### config.mk
export PLATFORM = asap7
export DESIGN_NAME = mesi_emitter_array
export DESIGN_NICKNAME = d
export VERILOG_FILES = /design/src/rtl/mesi_emitter_array.sv
export SDC_FILE = /design/constraint.sdc
export NUM_CORES = 1
export LEC_CHECK = 0
export ABC_AREA = 1
export BUFFER_PORTS_ARGS = -buffer_cell BUFx4_ASAP7_75t_R
export CAP_MARGIN = 20
export CORE_ASPECT_RATIO = 1.5
export CORE_UTILIZATION = 50
export CORNER = BC
export DETAILED_ROUTE_END_ITERATION = 6
export PLACE_DENSITY = 0.72
export SKIP_CTS_REPAIR_TIMING = 1
export SLEW_MARGIN = 5
export SYNTH_ARGS = -nofsm -noshare
export SYNTH_HDL_FRONTEND = slang
export SYNTH_SLANG_ARGS = --single-unit
### constraint.sdc
# times in ps, capacitances in fF
create_clock -name CLK -period 560 [get_ports CLK]
set_input_delay 28 -clock CLK [delete_from_list [all_inputs] [get_ports CLK]]
set_output_delay 28 -clock CLK [all_outputs]
set_load 0.5 [all_outputs]
### src/rtl/mesi_emitter_array.sv
// MESI line-state controller for a direct-mapped cache. CPU events come in over valid/ready,
// bus transactions go out over req/gnt, and remote snoops are applied every cycle.
module mesi_emitter_array #(
    parameter int IDX_W = 2
) (
    input  logic             CLK,
    input  logic             CLR,
    input  logic             cpu_valid,
    output logic             cpu_ready,
    input  logic [IDX_W-1:0] cpu_idx,
    input  logic [4:0]       CPU_event,
    output logic             bus_req,
    output logic [1:0]       bus_cmd,
    output logic [IDX_W-1:0] bus_idx,
    input  logic             bus_gnt,
    input  logic             snoop_valid,
    input  logic [IDX_W-1:0] snoop_idx,
    input  logic             snoop_cmd,
    output logic             snoop_wb,
    output logic             done,
    output logic             err,
    input  logic [IDX_W-1:0] state_idx,
    output logic [2:0]       state
);

    localparam int N_LINES = 2 ** IDX_W;

    localparam logic [2:0] ST_I = 3'b001;
    localparam logic [2:0] ST_S = 3'b010;
    localparam logic [2:0] ST_E = 3'b011;
    localparam logic [2:0] ST_M = 3'b100;

    localparam logic [1:0] CMD_RD   = 2'b00;
    localparam logic [1:0] CMD_RDX  = 2'b01;
    localparam logic [1:0] CMD_UPGR = 2'b10;
    localparam logic [1:0] CMD_WB   = 2'b11;

    typedef enum logic [1:0] {
        FSM_IDLE = 2'd0,
        FSM_WB   = 2'd1,
        FSM_REQ  = 2'd2
    } fsm_t;

    fsm_t             r_fsm;
    fsm_t             w_fsm_next;
    logic [2:0]       r_line [N_LINES];
    logic [2:0]       w_snp_next [N_LINES];
    logic [IDX_W-1:0] r_idx;
    logic [1:0]       r_cmd;
    logic [2:0]       r_final;
    logic             r_done;
    logic             r_err;
    logic             r_snoop_wb;

    logic             w_accept;
    logic [2:0]       w_cur;
    logic             w_legal;
    logic             w_silent;
    logic             w_silent_wr;
    logic             w_need_wb;
    logic [1:0]       w_bus_cmd;
    logic [2:0]       w_final;
    logic             w_bus_ev;
    logic             w_gnt;
    logic             w_snp_hit;
    logic             w_cpu_wr;
    logic [IDX_W-1:0] w_cpu_idx;
    logic [2:0]       w_cpu_val;

    assign w_accept  = (r_fsm == FSM_IDLE) && cpu_valid;
    assign w_cur     = r_line[cpu_idx];
    assign w_gnt     = bus_gnt && bus_req;
    assign w_snp_hit = snoop_valid && (snoop_idx == r_idx);
    assign w_bus_ev  = w_legal && !w_silent;

    // Classify the incoming event against the line's current state.
    always_comb begin
        w_legal     = (CPU_event[3:0] != 4'd0) &&
                      ((CPU_event[3:0] & (CPU_event[3:0] - 4'd1)) == 4'd0);
        w_silent    = 1'b0;
        w_silent_wr = 1'b0;
        w_need_wb   = 1'b0;
        w_bus_cmd   = CMD_RD;
        w_final     = ST_I;
        if (w_legal) begin
            if (CPU_event[1] && (w_cur != ST_I)) begin
                w_silent = 1'b1;
            end else if (CPU_event[3] && (w_cur == ST_E)) begin
                w_silent    = 1'b1;
                w_silent_wr = 1'b1;
            end else if (CPU_event[3] && (w_cur == ST_M)) begin
                w_silent = 1'b1;
            end else if (CPU_event[3] && (w_cur == ST_S)) begin
                w_bus_cmd = CMD_UPGR;
                w_final   = ST_M;
            end else if (CPU_event[1] || CPU_event[0]) begin
                w_need_wb = (w_cur == ST_M);
                w_bus_cmd = CMD_RD;
                w_final   = CPU_event[4] ? ST_S : ST_E;
            end else begin
                w_need_wb = (w_cur == ST_M);
                w_bus_cmd = CMD_RDX;
                w_final   = ST_M;
            end
        end
    end

    always_ff @(posedge CLK or posedge CLR) begin
        if (CLR) begin
            r_fsm <= FSM_IDLE;
        end else begin
            r_fsm <= w_fsm_next;
        end
    end

    // A snoop that touches the line being written back already flushed it, so the WB is skipped.
    always_comb begin
        w_fsm_next = r_fsm;
        case (r_fsm)
            FSM_IDLE: begin
                if (w_accept && w_bus_ev) begin
                    w_fsm_next = w_need_wb ? FSM_WB : FSM_REQ;
                end
            end
            FSM_WB: begin
                if (w_gnt || w_snp_hit) begin
                    w_fsm_next = FSM_REQ;
                end
            end
            FSM_REQ: begin
                if (w_gnt) begin
                    w_fsm_next = FSM_IDLE;
                end
            end
            default: w_fsm_next = FSM_IDLE;
        endcase
    end

    always_comb begin
        cpu_ready = 1'b0;
        bus_req   = 1'b0;
        bus_cmd   = 2'b00;
        bus_idx   = '0;
        case (r_fsm)
            FSM_IDLE: cpu_ready = 1'b1;
            FSM_WB: begin
                bus_req = 1'b1;
                bus_cmd = CMD_WB;
                bus_idx = r_idx;
            end
            FSM_REQ: begin
                bus_req = 1'b1;
                bus_cmd = r_cmd;
                bus_idx = r_idx;
            end
            default: cpu_ready = 1'b0;
        endcase
    end

    always_ff @(posedge CLK or posedge CLR) begin
        if (CLR) begin
            r_idx      <= '0;
            r_cmd      <= CMD_RD;
            r_final    <= ST_I;
            r_done     <= 1'b0;
            r_err      <= 1'b0;
            r_snoop_wb <= 1'b0;
        end else begin
            r_done     <= (w_accept && w_legal && w_silent) || ((r_fsm == FSM_REQ) && w_gnt);
            r_err      <= w_accept && !w_legal;
            r_snoop_wb <= snoop_valid && (r_line[snoop_idx] == ST_M);
            if (w_accept && w_bus_ev) begin
                r_idx   <= cpu_idx;
                r_cmd   <= w_bus_cmd;
                r_final <= w_final;
            end else if ((r_fsm == FSM_REQ) && (r_cmd == CMD_UPGR) && w_snp_hit &&
                         snoop_cmd && !w_gnt) begin
                // Our shared copy was invalidated: the upgrade must now fetch the line.
                r_cmd <= CMD_RDX;
            end
        end
    end

    // CPU-side line writes come either from a silent E->M or from the final grant.
    assign w_cpu_wr  = (w_accept && w_silent_wr) || ((r_fsm == FSM_REQ) && w_gnt);
    assign w_cpu_idx = w_accept ? cpu_idx : r_idx;
    assign w_cpu_val = w_accept ? ST_M : r_final;

    genvar gi;
    generate
        for (gi = 0; gi < N_LINES; gi++) begin : g_line
            always_comb begin
                w_snp_next[gi] = r_line[gi];
                if (snoop_valid && (snoop_idx == IDX_W'(gi))) begin
                    if (snoop_cmd) begin
                        w_snp_next[gi] = ST_I;
                    end else if ((r_line[gi] == ST_M) || (r_line[gi] == ST_E)) begin
                        w_snp_next[gi] = ST_S;
                    end
                end
            end

            // CPU write takes priority over a same-edge snoop on the same line.
            always_ff @(posedge CLK or posedge CLR) begin
                if (CLR) begin
                    r_line[gi] <= ST_I;
                end else if (w_cpu_wr && (w_cpu_idx == IDX_W'(gi))) begin
                    r_line[gi] <= w_cpu_val;
                end else begin
                    r_line[gi] <= w_snp_next[gi];
                end
            end
        end
    endgenerate

    assign state    = r_line[state_idx];
    assign done     = r_done;
    assign err      = r_err;
    assign snoop_wb = r_snoop_wb;

endmodule

==> impl_results.md, run 1 <==
* Slowest-stage cell, CP: DFFASRHQNx1
* Lkg Pwr at 20.5 nW
* Hold Crit Class: in -> reg
* Vias in the first global route at 2,252
* Cells after synthesis at 272
* Worst Slack Setup Final at 291 ps
* CTS root buffer: BUFx2
* M3 GRT Util at around a fifth
* Power Dens Cells at 10,800 mW/mm^2
* 1st-iter DRT viols at 29
* Crit-path max cell delay at 64 ps
* Fillcell total at 388
* Max transition margin at between 40% and 50%
* Pin count of the biggest net entering global routing at 25
* Core area at 64.0 um^2
* CP arrival at between 200 and 300 ps
* Reg-to-reg startpoint: r_line[11]
* Area Growth Syn to Fin at 16.7%
* Final WL at 617 um
* CTS tree: done
* Clk Latency, worst-skew pair at 38 ps
* Final Hold Vio Count at 0
* Largest delay contributor family on the critical path: simple AND/OR/NAND/NOR gates
* VDD IR max at 2180 uV
* WS Path Type: reg -> reg
* Total track usage at 7.89%
* Antenna cells at 0
* CP Depth at 10
* Routed Antenna Nets at 0
* GRT overflow at 0
* Critical path cell sequence: OAI21x1 > NOR2x2 > NOR2x2 > NOR2x2 > NAND2x2 > OAI21x1 > NAND2x2 > NAND2x1 > OR2x2 > NAND2x1
* Maximum clock path buffer count at 2
* Worst Setup SP: r_line[11]
* GRT Max-Usage Layer: M3
* Mapped cell area at 32.9 um^2
* Synthesized flop and latch total at 24
* Maxcap violations at 0
* Avg WL per Cell at 1.57 um
* Gp weighted congestion at between 0.5 and 0.6
* Syn Area/Cell at 0.121 um^2
* Pre-antenna DRT Iters at 2
* Status: completed
* Least-Margin Pin Slew at 168 ps
* Fraction of layout cells with a size suffix above 1 at about 29%
* Flop2flop setup slack at 291 ps
* M2 usage at 15.4%
* Total chip power at 0.414 mW
* Clk slew on worst S/H paths at about 32 ps
* CTS Buf Count at 3
* Setup crit end: r_line[7]
* Final Core Density at 59.9%
* DRC viols at 0
* CP Max Fanout at 11
* Htree depth at 1
* Setup TNS Final at 0 ps
* Initial Util at 51.4%
* Yosys warns at 1
* CP most frequent cell: NOR2x2
* Routed vias at 2,341
* Port bufs at 28
* Pre-CTS setup slack at between 200 and 300 ps
* Most area-hungry cell type in the Yosys netlist: DFFASRHQNx1
* Die X-Extent at 8.62 um
* CP bufs+invs at 0
* # setup viols final at 0
* Clock Sinks at 24
* Top-area cell type share of the netlist area at between 20 and 30%
* HPWL Detailed at 518 um
* Top post-synthesis cells by area: DFFASRHQNx1 28%, NOR2x1 9.8%, OAI21x1 7.8%
* WP data required at 586 ps
* Max Slew Vio Count at 0
* FP Rows at 36
* Tcrit/Tclk final at between 40% and 50%
* First-pass GRT wire length at between 1 and 1.5 mm
* RSZ-0062 raised after global routing: false
* Total Nets Final at 340
* Critical Path Source Type: flip-flop
* Clock skew at roughly 3.8 ps
* I/O pins at 29
* Tmin final at 269 ps
* Die Span Y at 11.9 um
* M4 usage at 1.33%
* Share of the yosys chip area belonging to registers at between 20% and 30%
* Reg-to-reg critical path endpoint: r_line[7]
* Die area at a little over 100 um^2
* Detailed-route vias per instance at 5.94
* Crit path capture type: flip-flop
* Reg2reg path depth at 10
* Distinct cells, synth at 33
* Max Freq at 3.72 GHz
## sequential cells by signal (all words and copies together), names as in the netlist
register,cells
r_fsm,2
r_cmd,2
err,1
done,1
r_final,3
r_line,12
snoop_wb,1
r_idx,2
## cells in the mapped netlist, drive strengths merged
| cell | n |
|---|---|
| AO21 | 29 |
| NOR2 | 48 |
| DFFASRHQN | 24 |
| AOI21 | 5 |
| AND4 | 1 |
| INV | 46 |
| OAI21 | 22 |
| OAI22 | 6 |
| TIEHI | 1 |
| OR2 | 5 |
| AND3 | 9 |
| AO221 | 1 |
| AOI22 | 2 |
| BUF | 5 |
| OA211 | 2 |
| NAND3 | 3 |
| NOR3 | 2 |
| OR3 | 2 |
| OA21 | 6 |
| AO22 | 1 |
| AND2 | 14 |
| XOR2 | 4 |
| NAND2 | 33 |
| AND5 | 1 |
## kinds of logic (layout without fill, tap and decap cells)
group           Yosys count  in the layout  synth area share (%)
compound gates           74             74                  24.5
other cells               1             24                 0.133
buf+inv                  51             78                  9.26
simple gates            118            118                  36.5
xor+xnor                  4              4                  1.95
flops                    24             24                  27.7
## metrics by stage
step | area, um^2 | hold WS [ps] | std cells
final | 38.4 | 8.45 | 394
after global routing | 38.4 | 7.15 | 394
after CTS | 38.4 | 8.33 | 394
after detailed placement | 38.1 | 39.1 | 390
after global placement | 38.1 | 38.1 | 390
after floorplan | 33.9 | 30.4 | 295
## worst register-to-register path: stages, from the launching register on
cell and delay [ps]:
DFFASRHQNx1 64, OAI21x1 22, NOR2x2 14, NOR2x2 14, NOR2x2 13, NAND2x2 15, OAI21x1 35, NAND2x2 31
NAND2x1 19, OR2x2 22, NAND2x1 9
## routing by layer
| layer | wire length, um | up-vias |
|---|---|---|
| M7 | 0 | - |
| M6 | 0 | 0 |
| M5 | 19 | 0 |
| M4 | 40 | 17 |
| M3 | 348 | 94 |
| M2 | 209 | 1283 |
| M1 | - | 947 |
## area by class of cell
type | instances | area [um^2] | share of cell area (%)
tie cells | 24 | 1.05 | 2.74
clock buffers | 3 | 0.219 | 0.570
multi-input cells | 196 | 20.7 | 54.0
repair buffers | 28 | 2.86 | 7.45
clock inverters | 1 | 0.0729 | 0.190
inverters | 46 | 2.27 | 5.93
well taps | 72 | 2.10 | 5.47
flip-flops and latches | 24 | 9.10 | 23.7
## cells in the final DEF (no fill, tap or decap), drive strengths merged
| master | count |
|---|---|
| AO21 | 29 |
| BUF | 31 |
| OR3 | 2 |
| NOR2 | 48 |
| AOI22 | 2 |
| OR2 | 5 |
| AND2 | 14 |
| NAND2 | 33 |
| AO221 | 1 |
| NOR3 | 2 |
| NAND3 | 3 |
| OAI22 | 6 |
| AOI21 | 5 |
| AO22 | 1 |
| OA21 | 6 |
| OAI21 | 22 |
| XOR2 | 4 |
| TIEHI | 24 |
| OA211 | 2 |
| AND5 | 1 |
| AND3 | 9 |
| AND4 | 1 |
| INV | 47 |
| DFFASRHQN | 24 |
## where the power goes
part / total [mW] / switching [mW] / internal [mW]
Combinational: 0.242 / 0.131 / 0.111
Sequential: 0.142 / 0.0442 / 0.0982
Clock: 0.0302 / 0.0218 / 0.00843
Total: 0.414 / 0.197 / 0.218
## worst min path at each step
stage | slack (ps) | cells after the start | endpoint | from
CTS | 8 | 3 | r_line[0] | snoop_cmd
finish | 8 | 3 | r_fsm[1] | bus_gnt
detailed placement | 39 | 1 | r_final[2] | r_final[2]
global route | 7 | 3 | r_fsm[1] | bus_gnt
global placement | 38 | 1 | r_final[2] | r_final[2]
floorplan | 30 | 2 | r_line[0] | snoop_cmd
Note: power is estimated with default switching activity, not from simulation.
==> run 2, diff against run 1 <==
==> constraint.sdc (replaced) <==
# times in ps, capacitances in fF
create_clock -name CLK -period 270 [get_ports CLK]
set_input_delay 13.5 -clock CLK [delete_from_list [all_inputs] [get_ports CLK]]
set_output_delay 13.5 -clock CLK [all_outputs]
set_load 0.5 [all_outputs]
==> impl_results.md, run 2 (same netlist as run 1, synthesis figures left out) <==
* Status: completed
* Setup TNS Final at 0 ps
* Crit path capture type: flip-flop
* Core area at 64.0 um^2
* Max transition margin at 62.5%
* Initial Util at 51.4%
* Clock Sinks at 24
* HPWL Detailed at approximately 570 um
* Die area at 103 um^2
* CP Max Fanout at 10
* Fraction of layout cells with a size suffix above 1 at 31.4%
* Pre-CTS setup slack at 31.3 ps
* Worst Slack Setup Final at between 20 and 30 ps
* CTS root buffer: BUFx2
* Total Nets Final at between 300 and 400
* Hold Crit Class: in -> async
* Clk slew on worst S/H paths at 32 ps
* Crit-path max cell delay at between 60 and 70 ps
* Commonest non-fill, non-tap cell in the layout: INVx1
* Internal power at 0.487 mW
* Max Freq at 4.09 GHz
* Flop pwr share at 30.4%
* Die Span Y at 11.9 um
* Detailed-route vias per instance at roughly 6.0
* Power Dens Cells at 22,900 mW/mm^2
* FP Rows at 36
* Maximum clock path buffer count at 2
* WP data required at 295 ps
* I/O pins at 29
* Port bufs at 28
* Routed vias at about 2,400
* VDD IR max at 4550 uV
* Switch Pwr at 0.417 mW
* Area Growth Syn to Fin at 20.0%
* Maxcap violations at 0
* Tmin final at 244 ps
* Avg WL per Cell at approximately 1.6 um
* DRC viols at 0
* Pin count of the biggest net entering global routing at 18
* CP most frequent cell: NOR2x2
* Slowest-stage cell, CP: DFFASRHQNx1
* WS Path Type: reg -> reg
* Pre-antenna DRT Iters at 3
* Max Slew Vio Count at 0
* Routed Antenna Nets at 0
* Clk Latency, worst-skew pair at 38 ps
* Max FFs per register at 12
* Clock Power Share at 8.4%
* RSZ-0062 raised after global routing: false
* 1st-iter DRT viols at 48
* GRT overflow at 0
* Logic gate share of total power at between 60% and 70%
* Die X-Extent at 8.62 um
* Critical Path Source Type: flip-flop
* CP bufs+invs at 1
* CTS tree: done
* Most frequent cells in the layout: 41 x INVx1, 37 x NOR2x1, 28 x BUFx4
* Largest registers: r_line (12), r_final (3)
* Sw Share at 46.1%
* Least-Margin Pin Slew at 120 ps
* Clock skew at 4.25 ps
* Critical path cell sequence: OAI21x1 > NOR2x2 > NOR2x2 > NOR2x2 > NAND2x2 > OAI21x1 > BUFx3 > AO21x2 > OR2x2 > NAND2x2
* Gp weighted congestion at 0.534
* Htree depth at 1
* Vias in the first global route at 2,289
* First-pass GRT wire length at 1.05 mm
* CTS Buf Count at 3
* CP arrival at 269 ps
* Lkg Pwr at 21.4 nW
* Final WL at 661 um
* Final Hold Vio Count at 0
* Largest delay contributor family on the critical path: simple AND/OR/NAND/NOR gates
* Total track usage at 8.11%
* Largest Register: r_line
* # setup viols final at 0
* Antenna cells at 0
* Tcrit/Tclk final at 90.5%
[run 2: cell count changes in the layout (fill, tap and decap cells not counted), sizes merged]
| cell | previous run | this run |
|---|---|---|
| INV | 47 | 46 |
| BUF | 31 | 44 |
[run 2: power by group through the flow]
stage | Combinational (mW) | Sequential, mW | Clock [mW]
final | 0.554 | 0.274 | 0.0757
after global routing | 0.578 | 0.278 | 0.0787
after CTS | 0.554 | 0.275 | 0.0763
after detailed placement | 0.552 | 0.279 | 0
after global placement | 0.549 | 0.279 | 0
after floorplan | 0.445 | 0.271 | 0
[run 2: final cells by class]
cell class                 count  area (um^2)
tap                           72         2.10
tie                           24         1.05
clock buffer                   4        0.394
multi-input combinational    196         20.7
sequential                    24         9.10
inverter                      46         2.27
timing repair buffer          40         3.85
fill                         380         24.6
[run 2: through the flow]
stage / std cells / hold WS (ps) / cell area [um^2] / power (mW) / util [%]
finish: 406 / 3.63 / 39.5 / 0.904 / 61.6
global route: 406 / 5.14 / 39.5 / 0.935 / 61.6
CTS: 402 / -6.40 / 39.2 / 0.905 / 61.2
detailed placement: 398 / 37.7 / 38.8 / 0.831 / 60.6
global placement: 398 / 37.6 / 38.8 / 0.828 / 60.6
floorplan: 295 / 15.9 / 33.9 / 0.716 / -
[run 2: worst paths after layout]
| check | start | to | slack, ps | depth (start not counted) |
|---|---|---|---|---|
| max | r_line[5] | r_line[1] | 26 | 10 |
| max in group asynchronous | CLR | r_line[8] | 205 | 3 |
| min reg2reg | r_final[2] | r_final[2] | 40 | 1 |
| min | CLR | r_final[1] | 4 | 2 |
| min in group CLK | cpu_valid | err | 5 | 3 |
| max reg2reg | r_line[5] | r_line[1] | 26 | 10 |
[run 2: metal layers]
layer | part of all wire (%) | global-route usage [%] | wire length [um]
M2 | 33 | 14.8 | 219
M3 | 59 | 20.5 | 388
M4 | 5.0 | 1.18 | 33
M5 | 2.9 | 2.19 | 19
M6 | 0 | 0 | 0
M7 | 0 | 0 | 0
==> run 3, diff against run 2 <==
--- a/config.mk
+++ b/config.mk
@@ -8,7 +8,7 @@
 export ABC_AREA = 1
 export BUFFER_PORTS_ARGS = -buffer_cell BUFx4_ASAP7_75t_R
 export CAP_MARGIN = 20
-export CORE_ASPECT_RATIO = 1.5
+export CORE_ASPECT_RATIO = 0.9
 export CORE_UTILIZATION = 50
 export CORNER = BC
 export DETAILED_ROUTE_END_ITERATION = 6
==> impl_results.md, run 3 (same netlist as run 1, synthesis figures left out) <==
* Fillcell total at between 300 and 400
* Power Dens Cells at 23,200 mW/mm^2
* Clock Sinks at 24
* CP Max Fanout at 10
* RSZ-0062 raised after global routing: false
* Clock Power Share at 8.3%
* Critical path cell sequence: AND2x4 > NAND2x2 > INVx1 > NAND2x2 > OAI21x1 > BUFx3 > AO21x2 > OR2x2 > NAND2x2
* Setup TNS Final at 0 ps
* Status: completed
* Worst hold slack at 4.43 ps
* Fraction of layout cells with a size suffix above 1 at 31.6%
* Largest Register: r_line
* Routed vias at 2,465
* Worst Setup SP: r_fsm[1]
* Tcrit/Tclk final at 89.2%
* CP arrival at 265 ps
* Hold Path Depth at 3
* Worst Hold Endpoint: err
* Detailed-route vias per instance at about 6.3
* Reg-to-reg startpoint: r_fsm[1]
* Hold Crit Class: in -> reg
* Crit-path max cell delay at ~57 ps
* Max Slew Vio Count at 0
* FP Rows at 28
* Die area at 102 um^2
* WS Path Type: reg -> reg
* Max transition margin at 55.2%
* WL M4 at 62 um
* 1st-iter DRT viols at 50
* Routed Antenna Nets at 0
* Logic gate share of total power at between 60% and 70%
* VDD IR max at slightly above 5000 uV
* Pin count of the biggest net entering global routing at 21
* Final Hold Vio Count at 0
* Maximum clock path buffer count at 2
* Lkg Pwr at between 20 and 25 nW
* Max Freq at between 4 and 5 GHz
* Critical Path Source Type: flip-flop
* Flop2flop setup slack at roughly 29 ps
* Gp weighted congestion at 0.559
* Antenna cells at 0
* Die Span Y at 9.69 um
* M2 Wirelength at about 280 um
* Pre-antenna DRT Iters at 2
* Reg-to-reg critical path endpoint: r_line[1]
* GRT overflow at 0
* Reg2reg path depth at 9
* Commonest non-fill, non-tap cell in the layout: INVx1
* Maxcap violations at 0
* Die X-Extent at 10.5 um
* Tmin final at approximately 240 ps
* Least-Margin Pin Slew at between 100 and 150 ps
* WP data required at 294 ps
* Largest registers: r_line (12), r_final (3)
* Area post-placement at 38.4 um^2
* Clk slew on worst S/H paths at 33 ps
* Htree depth at 1
* Area Growth Syn to Fin at 18.8%
* CP most frequent cell: NAND2x2
* M3 WL at 297 um
* Internal power at 0.489 mW
* CTS Buf Count at 3
* Flop pwr share at 29.8%
* Avg WL per Cell at 1.67 um
* First-pass GRT wire length at 1.03 mm
* Total track usage at under 10%
* I/O pins at 29
* Total Nets Final at 353
* Largest delay contributor family on the critical path: simple AND/OR/NAND/NOR gates
* Vias in the first global route at 2,127
* Final WL at between 600 and 700 um
* CTS root buffer: BUFx2
* Clk Latency, worst-skew pair at 38 ps
* HPWL Detailed at 536 um
* Sw Share at ~46%
* Clock skew at 4.42 ps
* Most frequent cells in the layout: 41 x INVx1, 37 x NOR2x1, 28 x BUFx4
* Core area at around 64 um^2
* Max FFs per register at 12
* Port bufs at 28
* Final Cell Area at approximately 39 um^2
* CP bufs+invs at 2
* Hold Crit Start: cpu_valid
* CTS tree: done
* Initial Util at 51.3%
* Crit path capture type: flip-flop
* DRC viols at 0
* Switch Pwr at 0.417 mW
* # setup viols final at 0
* Slowest-stage cell, CP: DFFASRHQNx1
[run 3: tightest hold or removal path, stage by stage]
cell and delay [ps]:
BUFx4 17, NAND2x2 15, NOR2x1 12
[run 3: per-layer routing]
metal  GRT usage (%)  share of wire, %
M2              21.3                42
M3              13.8                45
M4              1.43               9.5
M5              1.97               2.3
M6                 0                 0
M7                 0                 0
[run 3: worst max path at each step]
stage | end | slack (ps) | cells after the start
after detailed placement | r_line[1] | 37 | 10
final | r_line[1] | 29 | 9
after floorplan | r_line[1] | 47 | 11
after global routing | r_line[1] | 23 | 9
after CTS | r_line[1] | 31 | 9
after global placement | r_line[1] | 40 | 10
[run 3: power groups by stage]
stage / Sequential [mW] / Clock, mW / Combinational, mW
CTS: 0.269 / 0.0773 / 0.559
global route: 0.273 / 0.0794 / 0.584
global placement: 0.273 / 0 / 0.554
finish: 0.270 / 0.0755 / 0.561
floorplan: 0.271 / 0 / 0.445
detailed placement: 0.273 / 0 / 0.557
[run 3: area by class of cell]
type / count / area [um^2] / share of cell area (%)
clock buffers: 4 / 0.394 / 1.01
inverters: 46 / 2.27 / 5.82
multi-input cells: 196 / 20.7 / 53.0
flip-flops and latches: 24 / 9.10 / 23.3
well taps: 56 / 1.63 / 4.18
tie cells: 24 / 1.05 / 2.69
repair buffers: 41 / 3.94 / 10.1
[run 3: metrics by stage]
step           power (mW)  setup slack [ps]  utilization, %  instances
6_report            0.906              29.2            61.0        391
2_1_floorplan       0.716              47.2               -        295
5_1_grt             0.937              22.7            61.0        391
3_5_place_dp        0.831              37.5            59.9        383
4_1_cts             0.905              31.2            60.5        387
3_3_place_gp        0.827              40.5            59.9        383
